==> src/rtl/cnn_pkg.sv <==
// ---------------------------------------------------------------------------
// cnn_pkg
// Definitions shared by the CNN accelerator sequencers (convolution, pooling).
//   CH_PER_WORD : channels packed into one feature-map word
//   LANE_W      : width of the lane index inside a packed word
//   seq_state_t : layer sequencer state encoding
//   ceil_div    : integer ceiling division for parameter arithmetic
// ---------------------------------------------------------------------------
package cnn_pkg;

    localparam int CH_PER_WORD = 4;
    localparam int LANE_W      = 2;

    typedef enum logic [1:0] {
        IDLE  = 2'd0,
        RUN   = 2'd1,
        DRAIN = 2'd2,
        DONE  = 2'd3
    } seq_state_t;

    function automatic int ceil_div(input int num, input int den);
        return (num + den - 1) / den;
    endfunction

endpackage

==> src/rtl/delay_line.sv <==
// ---------------------------------------------------------------------------
// delay_line
// Fixed-latency register pipeline: q is d delayed by DEPTH clock cycles.
// Synchronous active-high reset empties every stage.
//   clk : clock
//   rst : synchronous reset, active-high
//   d   : WIDTH-bit input word
//   q   : WIDTH-bit output word, DEPTH cycles after d
// DEPTH must be at least 1.
// ---------------------------------------------------------------------------
module delay_line #(
    parameter int DEPTH = 2,
    parameter int WIDTH = 8
) (
    input  logic             clk,
    input  logic             rst,
    input  logic [WIDTH-1:0] d,
    output logic [WIDTH-1:0] q
);

    genvar gi;
    generate
        for (gi = 0; gi < DEPTH; gi++) begin : g_stage
            logic [WIDTH-1:0] data_reg;
            if (gi == 0) begin : g_head
                always_ff @(posedge clk) begin
                    if (rst) data_reg <= '0;
                    else     data_reg <= d;
                end
            end else begin : g_body
                always_ff @(posedge clk) begin
                    if (rst) data_reg <= '0;
                    else     data_reg <= g_stage[gi-1].data_reg;
                end
            end
        end
    endgenerate

    assign q = g_stage[DEPTH-1].data_reg;

endmodule

==> src/rtl/conv_layer_sequencer.sv <==
// ---------------------------------------------------------------------------
// conv_layer_sequencer
// Counts MAC steps for one convolution layer, marks each finished output
// neuron and produces the packed output-RAM write (address, lane, strobe)
// aligned with the MAC pipeline latency.
//   clk        : clock
//   rst        : synchronous reset, active-high
//   start      : one-cycle pulse, begins a layer (honoured in IDLE only)
//   step_valid : datapath consumed one MAC step this cycle
//   step_ready : high in RUN, steps are accepted
//   acc_clear  : first step of a neuron is being accepted
//   neuron_rdy : registered pulse after the last step of a neuron
//   wr_en      : output RAM write strobe (neuron_rdy + PIPE_DLY cycles)
//   wr_addr    : (oc/4)*OUT_R*OUT_C + pix, valid with wr_en
//   wr_lane    : oc%4, valid with wr_en
//   plane_done : pulses with neuron_rdy of the last pixel of a plane
//   layer_done : one-cycle pulse one cycle after the final write
//   busy       : sequencer is not IDLE
// ---------------------------------------------------------------------------
module conv_layer_sequencer
    import cnn_pkg::*;
#(
    parameter int IN_CH    = 1,
    parameter int KSIZE    = 5,
    parameter int OUT_R    = 28,
    parameter int OUT_C    = 28,
    parameter int OUT_CH   = 6,
    parameter int PIPE_DLY = 2,
    parameter int ADDR_W   = 16
) (
    input  logic              clk,
    input  logic              rst,
    input  logic              start,
    input  logic              step_valid,
    output logic              step_ready,
    output logic              acc_clear,
    output logic              neuron_rdy,
    output logic              wr_en,
    output logic [ADDR_W-1:0] wr_addr,
    output logic [LANE_W-1:0] wr_lane,
    output logic              plane_done,
    output logic              layer_done,
    output logic              busy
);

    localparam int GROUPS = ceil_div(IN_CH, CH_PER_WORD);
    localparam int STEPS  = GROUPS * KSIZE * KSIZE;
    localparam int PIX    = OUT_R * OUT_C;
    localparam int SW     = (STEPS > 1)  ? $clog2(STEPS)  : 1;
    localparam int PW     = (PIX > 1)    ? $clog2(PIX)    : 1;
    localparam int OW     = (OUT_CH > 1) ? $clog2(OUT_CH) : 1;
    localparam int DW     = $clog2(PIPE_DLY + 1);
    localparam int PKT_W  = 1 + ADDR_W + LANE_W;

    // Elaboration-time parameter sanity.
    generate
        if (PIPE_DLY < 1) begin : g_bad_dly
            $error("conv_layer_sequencer: PIPE_DLY must be >= 1");
        end
        if (longint'(ceil_div(OUT_CH, CH_PER_WORD)) * longint'(PIX) > (64'd1 << ADDR_W)) begin : g_bad_addr
            $error("conv_layer_sequencer: output map does not fit in ADDR_W");
        end
    endgenerate

    seq_state_t        state_reg, state_next;
    logic [SW-1:0]     step_cnt_reg, step_cnt_next;
    logic [PW-1:0]     pix_reg, pix_next;
    logic [OW-1:0]     oc_reg, oc_next;
    logic [DW-1:0]     drain_reg, drain_next;
    logic              neuron_rdy_reg, neuron_rdy_next;
    logic              plane_done_reg, plane_done_next;
    logic [ADDR_W-1:0] addr_reg, addr_next;
    logic [LANE_W-1:0] lane_reg, lane_next;

    logic              accept;
    logic              last_step;
    logic              last_pix;
    logic              last_oc;
    logic [ADDR_W-1:0] neuron_addr;
    logic [LANE_W-1:0] neuron_lane;
    logic [PKT_W-1:0]  pkt_in;
    logic [PKT_W-1:0]  pkt_out;

    assign accept    = (state_reg == RUN) && step_valid;
    assign last_step = (step_cnt_reg == SW'(STEPS - 1));
    assign last_pix  = (pix_reg == PW'(PIX - 1));
    assign last_oc   = (oc_reg == OW'(OUT_CH - 1));

    // Address of the neuron currently being accumulated, taken from pix/oc
    // before they advance. Computed at 32 bits and truncated to ADDR_W.
    assign neuron_addr = ADDR_W'((32'(oc_reg) / 32'(CH_PER_WORD)) * 32'(PIX) + 32'(pix_reg));
    assign neuron_lane = LANE_W'(32'(oc_reg) % 32'(CH_PER_WORD));

    always_comb begin
        state_next      = state_reg;
        step_cnt_next   = step_cnt_reg;
        pix_next        = pix_reg;
        oc_next         = oc_reg;
        drain_next      = drain_reg;
        neuron_rdy_next = 1'b0;
        plane_done_next = 1'b0;
        addr_next       = addr_reg;
        lane_next       = lane_reg;

        case (state_reg)
            IDLE: begin
                if (start) begin
                    step_cnt_next = '0;
                    pix_next      = '0;
                    oc_next       = '0;
                    drain_next    = '0;
                    state_next    = RUN;
                end
            end
            RUN: begin
                if (step_valid) begin
                    if (last_step) begin
                        step_cnt_next   = '0;
                        neuron_rdy_next = 1'b1;
                        addr_next       = neuron_addr;
                        lane_next       = neuron_lane;
                        if (last_pix) begin
                            pix_next        = '0;
                            plane_done_next = 1'b1;
                            if (last_oc) begin
                                oc_next    = '0;
                                drain_next = '0;
                                state_next = DRAIN;
                            end else begin
                                oc_next = oc_reg + OW'(1);
                            end
                        end else begin
                            pix_next = pix_reg + PW'(1);
                        end
                    end else begin
                        step_cnt_next = step_cnt_reg + SW'(1);
                    end
                end
            end
            DRAIN: begin
                // Holds until the last neuron's write has left the delay line,
                // so layer_done lands one cycle after the final wr_en.
                if (drain_reg == DW'(PIPE_DLY)) begin
                    state_next = DONE;
                end else begin
                    drain_next = drain_reg + DW'(1);
                end
            end
            DONE: begin
                state_next = IDLE;
            end
            default: begin
                state_next = IDLE;
            end
        endcase
    end

    always_ff @(posedge clk) begin
        if (rst) begin
            state_reg      <= IDLE;
            step_cnt_reg   <= '0;
            pix_reg        <= '0;
            oc_reg         <= '0;
            drain_reg      <= '0;
            neuron_rdy_reg <= 1'b0;
            plane_done_reg <= 1'b0;
            addr_reg       <= '0;
            lane_reg       <= '0;
        end else begin
            state_reg      <= state_next;
            step_cnt_reg   <= step_cnt_next;
            pix_reg        <= pix_next;
            oc_reg         <= oc_next;
            drain_reg      <= drain_next;
            neuron_rdy_reg <= neuron_rdy_next;
            plane_done_reg <= plane_done_next;
            addr_reg       <= addr_next;
            lane_reg       <= lane_next;
        end
    end

    // The write packet enters the delay line on the neuron_rdy cycle, so it
    // emerges exactly PIPE_DLY cycles later; reset flushes anything in flight.
    assign pkt_in = {neuron_rdy_reg, addr_reg, lane_reg};

    delay_line #(
        .DEPTH (PIPE_DLY),
        .WIDTH (PKT_W)
    ) u_wr_align (
        .clk (clk),
        .rst (rst),
        .d   (pkt_in),
        .q   (pkt_out)
    );

    assign wr_en      = pkt_out[PKT_W-1];
    assign wr_addr    = pkt_out[LANE_W +: ADDR_W];
    assign wr_lane    = pkt_out[LANE_W-1:0];

    assign step_ready = (state_reg == RUN);
    assign acc_clear  = accept && (step_cnt_reg == '0);
    assign neuron_rdy = neuron_rdy_reg;
    assign plane_done = plane_done_reg;
    assign layer_done = (state_reg == DONE);
    assign busy       = (state_reg != IDLE);

endmodule

==> config.mk <==
export PLATFORM = ihp-sg13g2
export DESIGN_NAME = conv_layer_sequencer
export DESIGN_NICKNAME = d
export VERILOG_FILES = /design/src/rtl/cnn_pkg.sv /design/src/rtl/delay_line.sv /design/src/rtl/conv_layer_sequencer.sv
export SDC_FILE = /design/constraint.sdc
export NUM_CORES = 1
export LEC_CHECK = 0
export ABC_CLOCK_PERIOD_IN_PS = 1700
export BUFFER_PORTS_ARGS = -buffer_cell sg13g2_buf_2
export CORE_ASPECT_RATIO = 1.1
export CORE_MARGIN = 17
export CORE_UTILIZATION = 50
export CTS_CLUSTER_DIAMETER = 60
export DETAILED_ROUTE_END_ITERATION = 12
export PLACE_DENSITY = 0.79
export SYNTH_ARGS = -nofsm -noshare
export SYNTH_HDL_FRONTEND = slang
export SYNTH_SLANG_ARGS = --single-unit
==> constraint.sdc <==
create_clock -name clk -period 1.7 [get_ports clk]
set_clock_uncertainty 0.2 [all_clocks]
set_input_delay 0.17 -clock clk [delete_from_list [all_inputs] [get_ports clk]]
set_output_delay 0.17 -clock clk [all_outputs]
set_load 0.005 [all_outputs]
==> flow_summary.ini, run 1 <==
[outcome]
run_status = complete, but fails checks
violations = max-fanout violations

[setup_path]
worst-r2r-setup-slack_ns = 0.17
timing.rr.start = step_cnt_reg[0]
start_kind = flop
timing.rr.end = oc_reg[1]
biggest_fanout_along_the_worst_timing_path = 7
cp_data_required_time_ns = 1.33
worst-r2r-cell-count = 5
critical_path.endpoint_type = output pin
criticalPathCategory = reg -> out
cp_arrival_ns = 1.16

[synth]
avgSynthCellArea_um2 = 18.0
synthesis.area_mm2 = 0.00530
ys.flop_type = dfrbpq_1
synthDistinctLibCells = 31
postSynthCellCount = 294
synth.area.top_cells = dfrbpq_1 (60%), nor2_1 (4.0%), nand2_1 (3.7%)
synth_top_area_cell = dfrbpq_1
ys_warn_count = 1
synth-seq-area-share_pct = 60.1
netlist.area_leader.share_pct = 60.1
ys_ff_latch = 65
synthMostInstantiatedCell = dfrbpq_1
synth_top_cells_by_count = dfrbpq_1 (65), nor2_1 (29), nand2_1 (27)

[placement]
globalplace.congestion = 0.472
hpwlAfterDp_um = 6050
pre_cts_slack_ns = 0.185
buffer_ports.inserted = 23

[routing]
wl_um = 7860
vias_per_cell = 5.21
metal3WireLength_um = 3100
dr.first_iter.drc_count = 134
detailroute.via_count = 2161
postRouteAntennaNets = 0
wl_metal2_um = 4190
detail_route.drc_violations = 0
drt-wirelength-per-cell_um = 18.9
metal4RoutedLength_um = 574
detail_route.first_pass.iterations = 4

[clock_network]
cts-htree-levels = 4
clk_transition_reported_paths_ns = 0.03
cts_buffers = 17
ctsRootBufferMaster = buf_4
maximum_number_of_buffers_from_clock_root_to_sink = 2
clkLatencyLatePin_ns = 0.33
clock-sinks = 65
postCtsSetupRepairBufs = 0
tritoncts_clock_tree = built

[layout]
nFillCells = 547
num-nets-final = 406
multiInputGateArea_mm2 = 0.00182
layout-drive-gt1-share_pct = 10.8
antenna-diode-count = 0
finalCoreUtilization_pct = 62.6
flow.area_growth_from_synthesis_pct = 21.8
sequential_cell_area_mm2 = 0.00318

[sta]
slew_headroom_pct = 85.2
hold_slack_ns = 0.0574
final-max-slew-violation-count = 0
setup_repair_after_global_routing_missed_its_margin = false
finalSetupViolations = 0
worstMarginPinSlew_ns = 0.371
number_of_failing_hold_endpoints_at_the_final_stage = 0
final_period_minus_worst_setup_slack_ns = 1.53
layout_setup_ws_ns = 0.172
number_of_max_fanout_violations_in_the_final_report = 1
fmax_ghz = 0.654
min_period_over_period_pct = 89.9
timing.setup.tns_ns = 0

[power_and_ir_drop]
power_density_mw_per_mm2 = 523
peakVddDrop_v = 0.00391
power.static_leakage_uw = 0.267

[grt]
pin_count_of_the_biggest_net_entering_global_routing = 17
globalRouteTotalUtil_pct = 6.41
grt_remaining_overflow = 0
grt_antenna_before_repair = 0
global_route_wire_length_before_repair_um = 13200
number_of_global_route_vias_before_repair = 2192

[die]
die_height_um = 142
die_area_mm2 = 0.0188
initial_utilization_pct = 51.4
die_w_um = 132
num_rows = 28
floorplan.tapcells = 0
core_area_mm2 = 0.0103
number_of_i_o_pins = 29

[hold_path]
hp-class = reg -> reg
worstHoldPathCells = 1
hold_start = u_wr_align.g_stage[0].data_reg[7]
min_to = u_wr_align.q[7]

[job]
max-cap-violations = 0
worst max-delay path, cell delays in order (launching register included):
cell	delay (ns)
dfrbpq_1	0.24
nand2b_1	0.14
buf_1	0.16
nor4_1	0.17
buf_2	0.12
final cells by class:
type | count | share of cell area [%]
Clock buffer | 17 | 6.07
Clock inverter | 15 | 1.26
Inverter | 20 | 1.69
Multi-Input combinational cell | 187 | 28.1
Sequential cell | 65 | 49.3
Tie cell | 70 | 7.87
Timing Repair Buffer | 41 | 5.68
cells by family after synthesis:
kind of cell	synth area share, %
AND/OR/NAND/NOR	20.8
AO/OA/AOI/OAI	8.41
other	0.274
multiplexers	0.685
buffers and inverters	5.41
flip-flops	60.1
XOR/XNOR	4.38
layer usage:
layer,track usage (%),up-vias,share of wire [%]
Metal5,0,-,0
Metal4,0.257,0,7.3
Metal3,9.05,92,39
Metal2,17.5,895,53
Metal1,-,1174,-
stage by stage:
| step | power, µW | std cells | cell area, µm² |
|---|---|---|---|
| 2_1_floorplan | 2190 | 362 | 5800 |
| 3_3_place_gp | 2210 | 380 | 5930 |
| 3_5_place_dp | 2220 | 380 | 5930 |
| 4_1_cts | 3400 | 415 | 6460 |
| 5_1_grt | 3490 | 415 | 6460 |
| 6_report | 3370 | 415 | 6460 |
timing repair:
item,in CTS,in global routing
hold endpoints to repair,8,0
gates resized for setup,0,0
hold buffers,3,0
cells in the final DEF (no fill, tap or decap), types with 6 or more instances in the layout:
master	n
a22oi_1	9
buf_2	23
nand4_1	6
nand2_1	27
o21ai_1	13
nor3_1	7
nor2b_1	21
xnor2_1	12
nor2_1	29
tiehi	65
a21oi_1	21
buf_1	15
inv_1	35
nand3_1	9
dfrbpq_1	65
buf_8	16
where the power goes:
group	switching, µW	total, µW	internal, µW
Clock	435	1170	734
Sequential	9.31	2090	2080
Combinational	82.6	116	33.0
worst max-delay path by stage:
stage	startpoint	to	slack, ns	cells past startpoint
after global placement	step_cnt_reg[0]	oc_reg[1]	0.25	5
final	state_reg[0]	acc_clear	0.17	4
after floorplan	step_cnt_reg[0]	pix_reg[2]	0.47	5
after global routing	step_cnt_reg[0]	oc_reg[1]	0.03	5
after detailed placement	step_cnt_reg[0]	oc_reg[1]	0.18	5
after CTS	state_reg[0]	acc_clear	0.15	4
Power figures use the tool's default switching activity.
==> run 2, diff against run 1 <==
- BUFFER_PORTS_ARGS: -buffer_cell sg13g2_buf_2 -> -buffer_cell sg13g2_buf_1
- SLEW_MARGIN: not set -> 20
==> run 2 against run 1 <==
Effect of this change: the run still ends with max-fanout violations unresolved; die area is the same; critical endpoint unchanged; sequential share of layout area grew 0.33 points; fmax grew 0.53%; combinational power shrank 5%; cell count grew 0.24%; register-to-register slack gained 0.098 ns; setup slack gained 0.0081 ns; non-clock buffer count grew 1; via count shrank 0.56%; critical path type unchanged; sequential power is essentially flat; global-route usage shrank 0.19 points.
==> flow_summary.ini, run 2 (synthesized netlist as in run 1, its figures left out) <==
[outcome]
run_status = complete, but fails checks
violations = max-fanout violations

[setup_path]
start_kind = flop
cp_data_required_time_ns = 1.33
criticalPathCategory = reg -> out
biggest_fanout_along_the_worst_timing_path = 7
cp_arrival_ns = 1.15
critical_path.endpoint_type = output pin

[clock_network]
clock-sinks = 65
clk_transition_reported_paths_ns = 0.03
clkLatencyLatePin_ns = 0.33
cts_resized = 0
tritoncts_clock_tree = built
maximum_number_of_buffers_from_clock_root_to_sink = 2
cts-htree-levels = 4
ctsRootBufferMaster = buf_4
postCtsSetupRepairBufs = 0
cts_buffers = 17

[placement]
dp.cells = 382
buffer_ports.inserted = 23
hpwlAfterDp_um = 5780
globalplace.congestion = 0.481

[power_and_ir_drop]
power_density_mw_per_mm2 = 525
peakVddDrop_v = 0.0109
power.static_leakage_uw = 0.269

[sta]
final_period_minus_worst_setup_slack_ns = 1.52
finalSetupViolations = 0
setup_repair_after_global_routing_missed_its_margin = false
slew_headroom_pct = 88.2
fmax_ghz = 0.658
worstMarginPinSlew_ns = 0.296
number_of_failing_hold_endpoints_at_the_final_stage = 0
min_period_over_period_pct = 89.4
timing.setup.tns_ns = 0
final-max-slew-violation-count = 0
number_of_max_fanout_violations_in_the_final_report = 1

[routing]
wl_um = 7600
detailroute.via_count = 2149
drt-wirelength-per-cell_um = 18.3
wl_metal2_um = 4180
metal3WireLength_um = 3060
postRouteAntennaNets = 0
detail_route.first_pass.iterations = 4
vias_per_cell = 5.17
dr.first_iter.drc_count = 171
metal4RoutedLength_um = 362
detail_route.drc_violations = 0

[layout]
flow.area_growth_from_synthesis_pct = 21.0
post_layout_nonfiller_instances = 416
nFillCells = 543
sequential_cell_area_mm2 = 0.00318
layout.cells.most_common_list = dfrbpq_1 (65), tiehi (65), buf_1 (40)
layout-drive-gt1-share_pct = 5.29
multiInputGateArea_mm2 = 0.00182
antenna-diode-count = 0
num-nets-final = 407

[grt]
groute.layer.metal4.usage_pct = 0
grt_remaining_overflow = 0
use_metal2_pct = 17.3
globalRouteTotalUtil_pct = 6.22
global_route_wire_length_before_repair_um = 12900
grt_antenna_before_repair = 0
grt_busiest_layer = Metal2
pin_count_of_the_biggest_net_entering_global_routing = 17
grtUsagemetal3_pct = 8.81
number_of_global_route_vias_before_repair = 2168

[die]
die_height_um = 142
core_area_mm2 = 0.0103
die_area_mm2 = 0.0188
num_rows = 28
die_w_um = 132
initial_utilization_pct = 51.4
number_of_i_o_pins = 29
floorplan.tapcells = 0

[hold_path]
hp-class = in -> reg

[job]
max-cap-violations = 0
==> run 2: cell count changes in the layout (fill, tap and decap cells not counted) <==
cell           before  now
buf_1              15   40
buf_2              23    0
dlygate4sd3_1       3    2
==> run 2: final cells by class <==
class / instances / area share [%]
flip-flops and latches: 65 / 49.6
clock buffers: 17 / 6.11
clock inverters: 15 / 1.27
repair buffers: 42 / 5.04
multi-input cells: 187 / 28.3
tie cells: 70 / 7.92
inverters: 20 / 1.70
==> run 2: worst paths after layout <==
path                                        end                              start  cells after the start  slack [ns]
worst min register to register  u_wr_align.q[5]  u_wr_align.g_stage[0].data_reg[5]                      1        0.06
worst min-delay path               state_reg[1]                         step_valid                      5        0.03
worst max-delay path                  acc_clear                       state_reg[0]                      4        0.18
worst max register to register      addr_reg[2]                       state_reg[0]                      6        0.27
==> run 2: worst max-delay path, cell delays in order, from the launching register on <==
cell,delay (ns)
dfrbpq_1,0.24
nand2b_1,0.14
buf_1,0.17
nor4_1,0.15
buf_1,0.11
==> run 2: repair_timing <==
item,in CTS,in global routing
hold endpoints to repair,5,0
setup endpoints to repair,0,0
hold buffers,2,0
==> run 2: per-stage QoR <==
stage / power [µW] / hold slack, ns / setup slack [ns] / instance area, µm² / utilization, %
after floorplan: 2190 / 0.0464 / 0.466 / 5800 / -
after global placement: 2210 / 0.0474 / 0.314 / 5910 / 57.3
after detailed placement: 2210 / 0.0480 / 0.282 / 5910 / 57.3
after CTS: 3400 / 0.0119 / 0.157 / 6410 / 62.2
after global routing: 3490 / 0.0318 / 0.0411 / 6410 / 62.2
final: 3370 / 0.0340 / 0.180 / 6410 / 62.2
==> run 2: layer usage <==
metal,part of all wire (%),up-vias
Metal4,4.8,0
Metal5,0,-
Metal1,-,1178
Metal2,55,892
Metal3,40,79
==> run 2: power breakdown <==
group          switching [µW]  internal [µW]
combinational            80.0           30.0
clock                     435            734
sequential               9.08           2080
==> run 3, diff against run 2 <==
- PLACE_DENSITY: 0.79 -> not set
- PLACE_DENSITY_LB_ADDON: not set -> 0.25
==> run 3 against run 2 <==
Effect of this change: the run still ends with max-fanout violations unresolved; flip-flop and latch count did not move; die area is the same; via count shrank 2.2%; setup slack got worse by 0.0076 ns; cell count is the same; sequential power barely moved; sequential share of layout area fell by 0.070 points; clock power hardly changed; worst hold slack gained 0.023 ns; total power rose by 0.14%; register-to-register slack lost 0.08 ns; critical path type unchanged; largest power group unchanged; highest routed layer unchanged.
==> flow_summary.ini, run 3 (synthesized netlist as in run 1, its figures left out) <==
[clock_network]
cts-htree-levels = 4
clkLatencyLatePin_ns = 0.33
ctsRootBufferMaster = buf_4
cts_buffers = 17
clk_transition_reported_paths_ns = 0.03
maximum_number_of_buffers_from_clock_root_to_sink = 2
tritoncts_clock_tree = built
clock-sinks = 65

[power_and_ir_drop]
swShare_pct = 15.7
power.static_leakage_uw = 0.266
peakVddDrop_v = 0.00306
part_of_the_power_in_combinational_logic_pct = 3.3
design_power_total_uw = 3370
clockPowerShare_pct = 34.7
power_density_mw_per_mm2 = 525
p_int_uw = 2850
switching_power_uw = 528
share_seq_of_total_power_pct = 61.9

[sta]
final_period_minus_worst_setup_slack_ns = 1.53
timing.setup.tns_ns = 0
finalSetupViolations = 0
worstMarginPinSlew_ns = 0.312
number_of_failing_hold_endpoints_at_the_final_stage = 0
min_period_over_period_pct = 89.9
setup_repair_after_global_routing_missed_its_margin = false
final-max-slew-violation-count = 0
number_of_max_fanout_violations_in_the_final_report = 1
fmax_ghz = 0.655
slew_headroom_pct = 87.6

[outcome]
violations = max-fanout violations
run_status = complete, but fails checks

[routing]
metal4RoutedLength_um = 327
dr.first_iter.drc_count = 140
detail_route.drc_violations = 0
vias_per_cell = 5.05
detail_route.first_pass.iterations = 4
drt-wirelength-per-cell_um = 18.8
wl_metal2_um = 4580
postRouteAntennaNets = 0
metal3WireLength_um = 2900
wl_um = 7800
detailroute.via_count = 2101

[setup_path]
cp_cell_sequence = nor3_2 -> nand2_1 -> nor4_1 -> buf_1
biggest_fanout_along_the_worst_timing_path = 8
start_kind = flop
critical_path.endpoint_type = output pin
worst-r2r-cell-count = 5
cpPeakStageDelay_ns = 0.26
timing.rr.start = step_cnt_reg[0]
timing.rr.end = pix_reg[8]
cp_data_required_time_ns = 1.33
criticalPathCategory = reg -> out
critical_path_top_delay_cell = nor3_2
cp_arrival_ns = 1.16
critical_path.n_buffers_inverters = 1
top_family_by_delay_on_critical_path = simple AND/OR/NAND/NOR gates
worst-r2r-setup-slack_ns = 0.19

[grt]
grt_remaining_overflow = 0
pin_count_of_the_biggest_net_entering_global_routing = 17
globalRouteTotalUtil_pct = 6.21
global_route_wire_length_before_repair_um = 12500
grt_antenna_before_repair = 0
groute.layer.metal4.usage_pct = 0.205
grt_busiest_layer = Metal2
number_of_global_route_vias_before_repair = 2038
use_metal2_pct = 18.1
grtUsagemetal3_pct = 8.00

[layout]
finalCoreUtilization_pct = 62.3
post_layout_nonfiller_instances = 416
flow.area_growth_from_synthesis_pct = 21.1
layout.cells.most_common_list = dfrbpq_1 (65), tiehi (65), buf_1 (39)
num-nets-final = 407
layout-drive-gt1-share_pct = 5.29
design_area_mm2 = 0.00642
antenna-diode-count = 0

[hold_path]
worstHoldPathCells = 1
hp-class = reg -> reg
hold_start = u_wr_align.g_stage[0].data_reg[3]
min_to = u_wr_align.q[3]

[die]
core_area_mm2 = 0.0103
initial_utilization_pct = 51.4
num_rows = 28
die_height_um = 142
die_w_um = 132
number_of_i_o_pins = 29
die_area_mm2 = 0.0188
floorplan.tapcells = 0

[job]
max-cap-violations = 0

[placement]
globalplace.congestion = 0.482
dp.cells = 381
postPlaceCellArea_mm2 = 0.00590
hpwlAfterDp_um = 5770
buffer_ports.inserted = 23
==> run 3: cell count changes in the layout (fill, tap and decap cells not counted), sizes merged <==
cell	previous run	this run
buf	57	56
dlygate4sd3	2	3
==> run 3: layout make-up <==
| class | instances | area [µm²] |
|---|---|---|
| Multi-Input combinational cell | 187 | 1820 |
| Tie cell | 70 | 508 |
| Timing Repair Buffer | 42 | 332 |
| Fill cell | 561 | 3890 |
| Inverter | 20 | 109 |
| Clock buffer | 17 | 392 |
| Clock inverter | 15 | 81.6 |
| Sequential cell | 65 | 3180 |
==> run 3: metrics by stage <==
stage	setup WS [ns]	hold slack, ns
2_1_floorplan	0.466	0.0464
3_3_place_gp	0.226	0.0472
3_5_place_dp	0.216	0.0489
4_1_cts	0.144	0.0579
5_1_grt	0.0265	0.0514
6_report	0.172	0.0568
==> run 3: how the worst max path moves through the flow <==
stage / cells after the start / from / to / slack, ns
2_1_floorplan: 5 / step_cnt_reg[0] / pix_reg[2] / 0.47
3_3_place_gp: 7 / step_cnt_reg[0] / addr_reg[6] / 0.23
3_5_place_dp: 5 / step_cnt_reg[0] / pix_reg[8] / 0.22
4_1_cts: 4 / step_cnt_reg[0] / acc_clear / 0.14
5_1_grt: 4 / step_cnt_reg[0] / acc_clear / 0.03
6_report: 4 / step_cnt_reg[0] / acc_clear / 0.17
==> run 3: worst reg2reg max path, stage delays in order (launching register included) <==
cell      delay (ns)
dfrbpq_1        0.24
nor3_2          0.26
a21oi_2         0.14
buf_1           0.18
nor4_1          0.23
mux2_1          0.15
==> run 3: power groups by stage <==
stage	Sequential [µW]	Combinational (µW)	Clock, µW
floorplan	2110	82.0	0
global placement	2110	105	0
detailed placement	2110	105	0
CTS	2090	110	1200
global route	2090	127	1290
finish	2090	112	1170
==> run 3: per-layer routing <==
| metal | vias up | share of wire, % |
|---|---|---|
| Metal1 | 1189 | - |
| Metal2 | 857 | 59 |
| Metal3 | 55 | 37 |
| Metal4 | 0 | 4.2 |
| Metal5 | - | 0 |
==> run 3: repair_timing <==
action | 4_1_cts | 5_1_grt
hold buffers | 3 | 0
gates resized for setup | 0 | 0
setup buffers | 0 | 0
hold endpoints to repair | 9 | 0
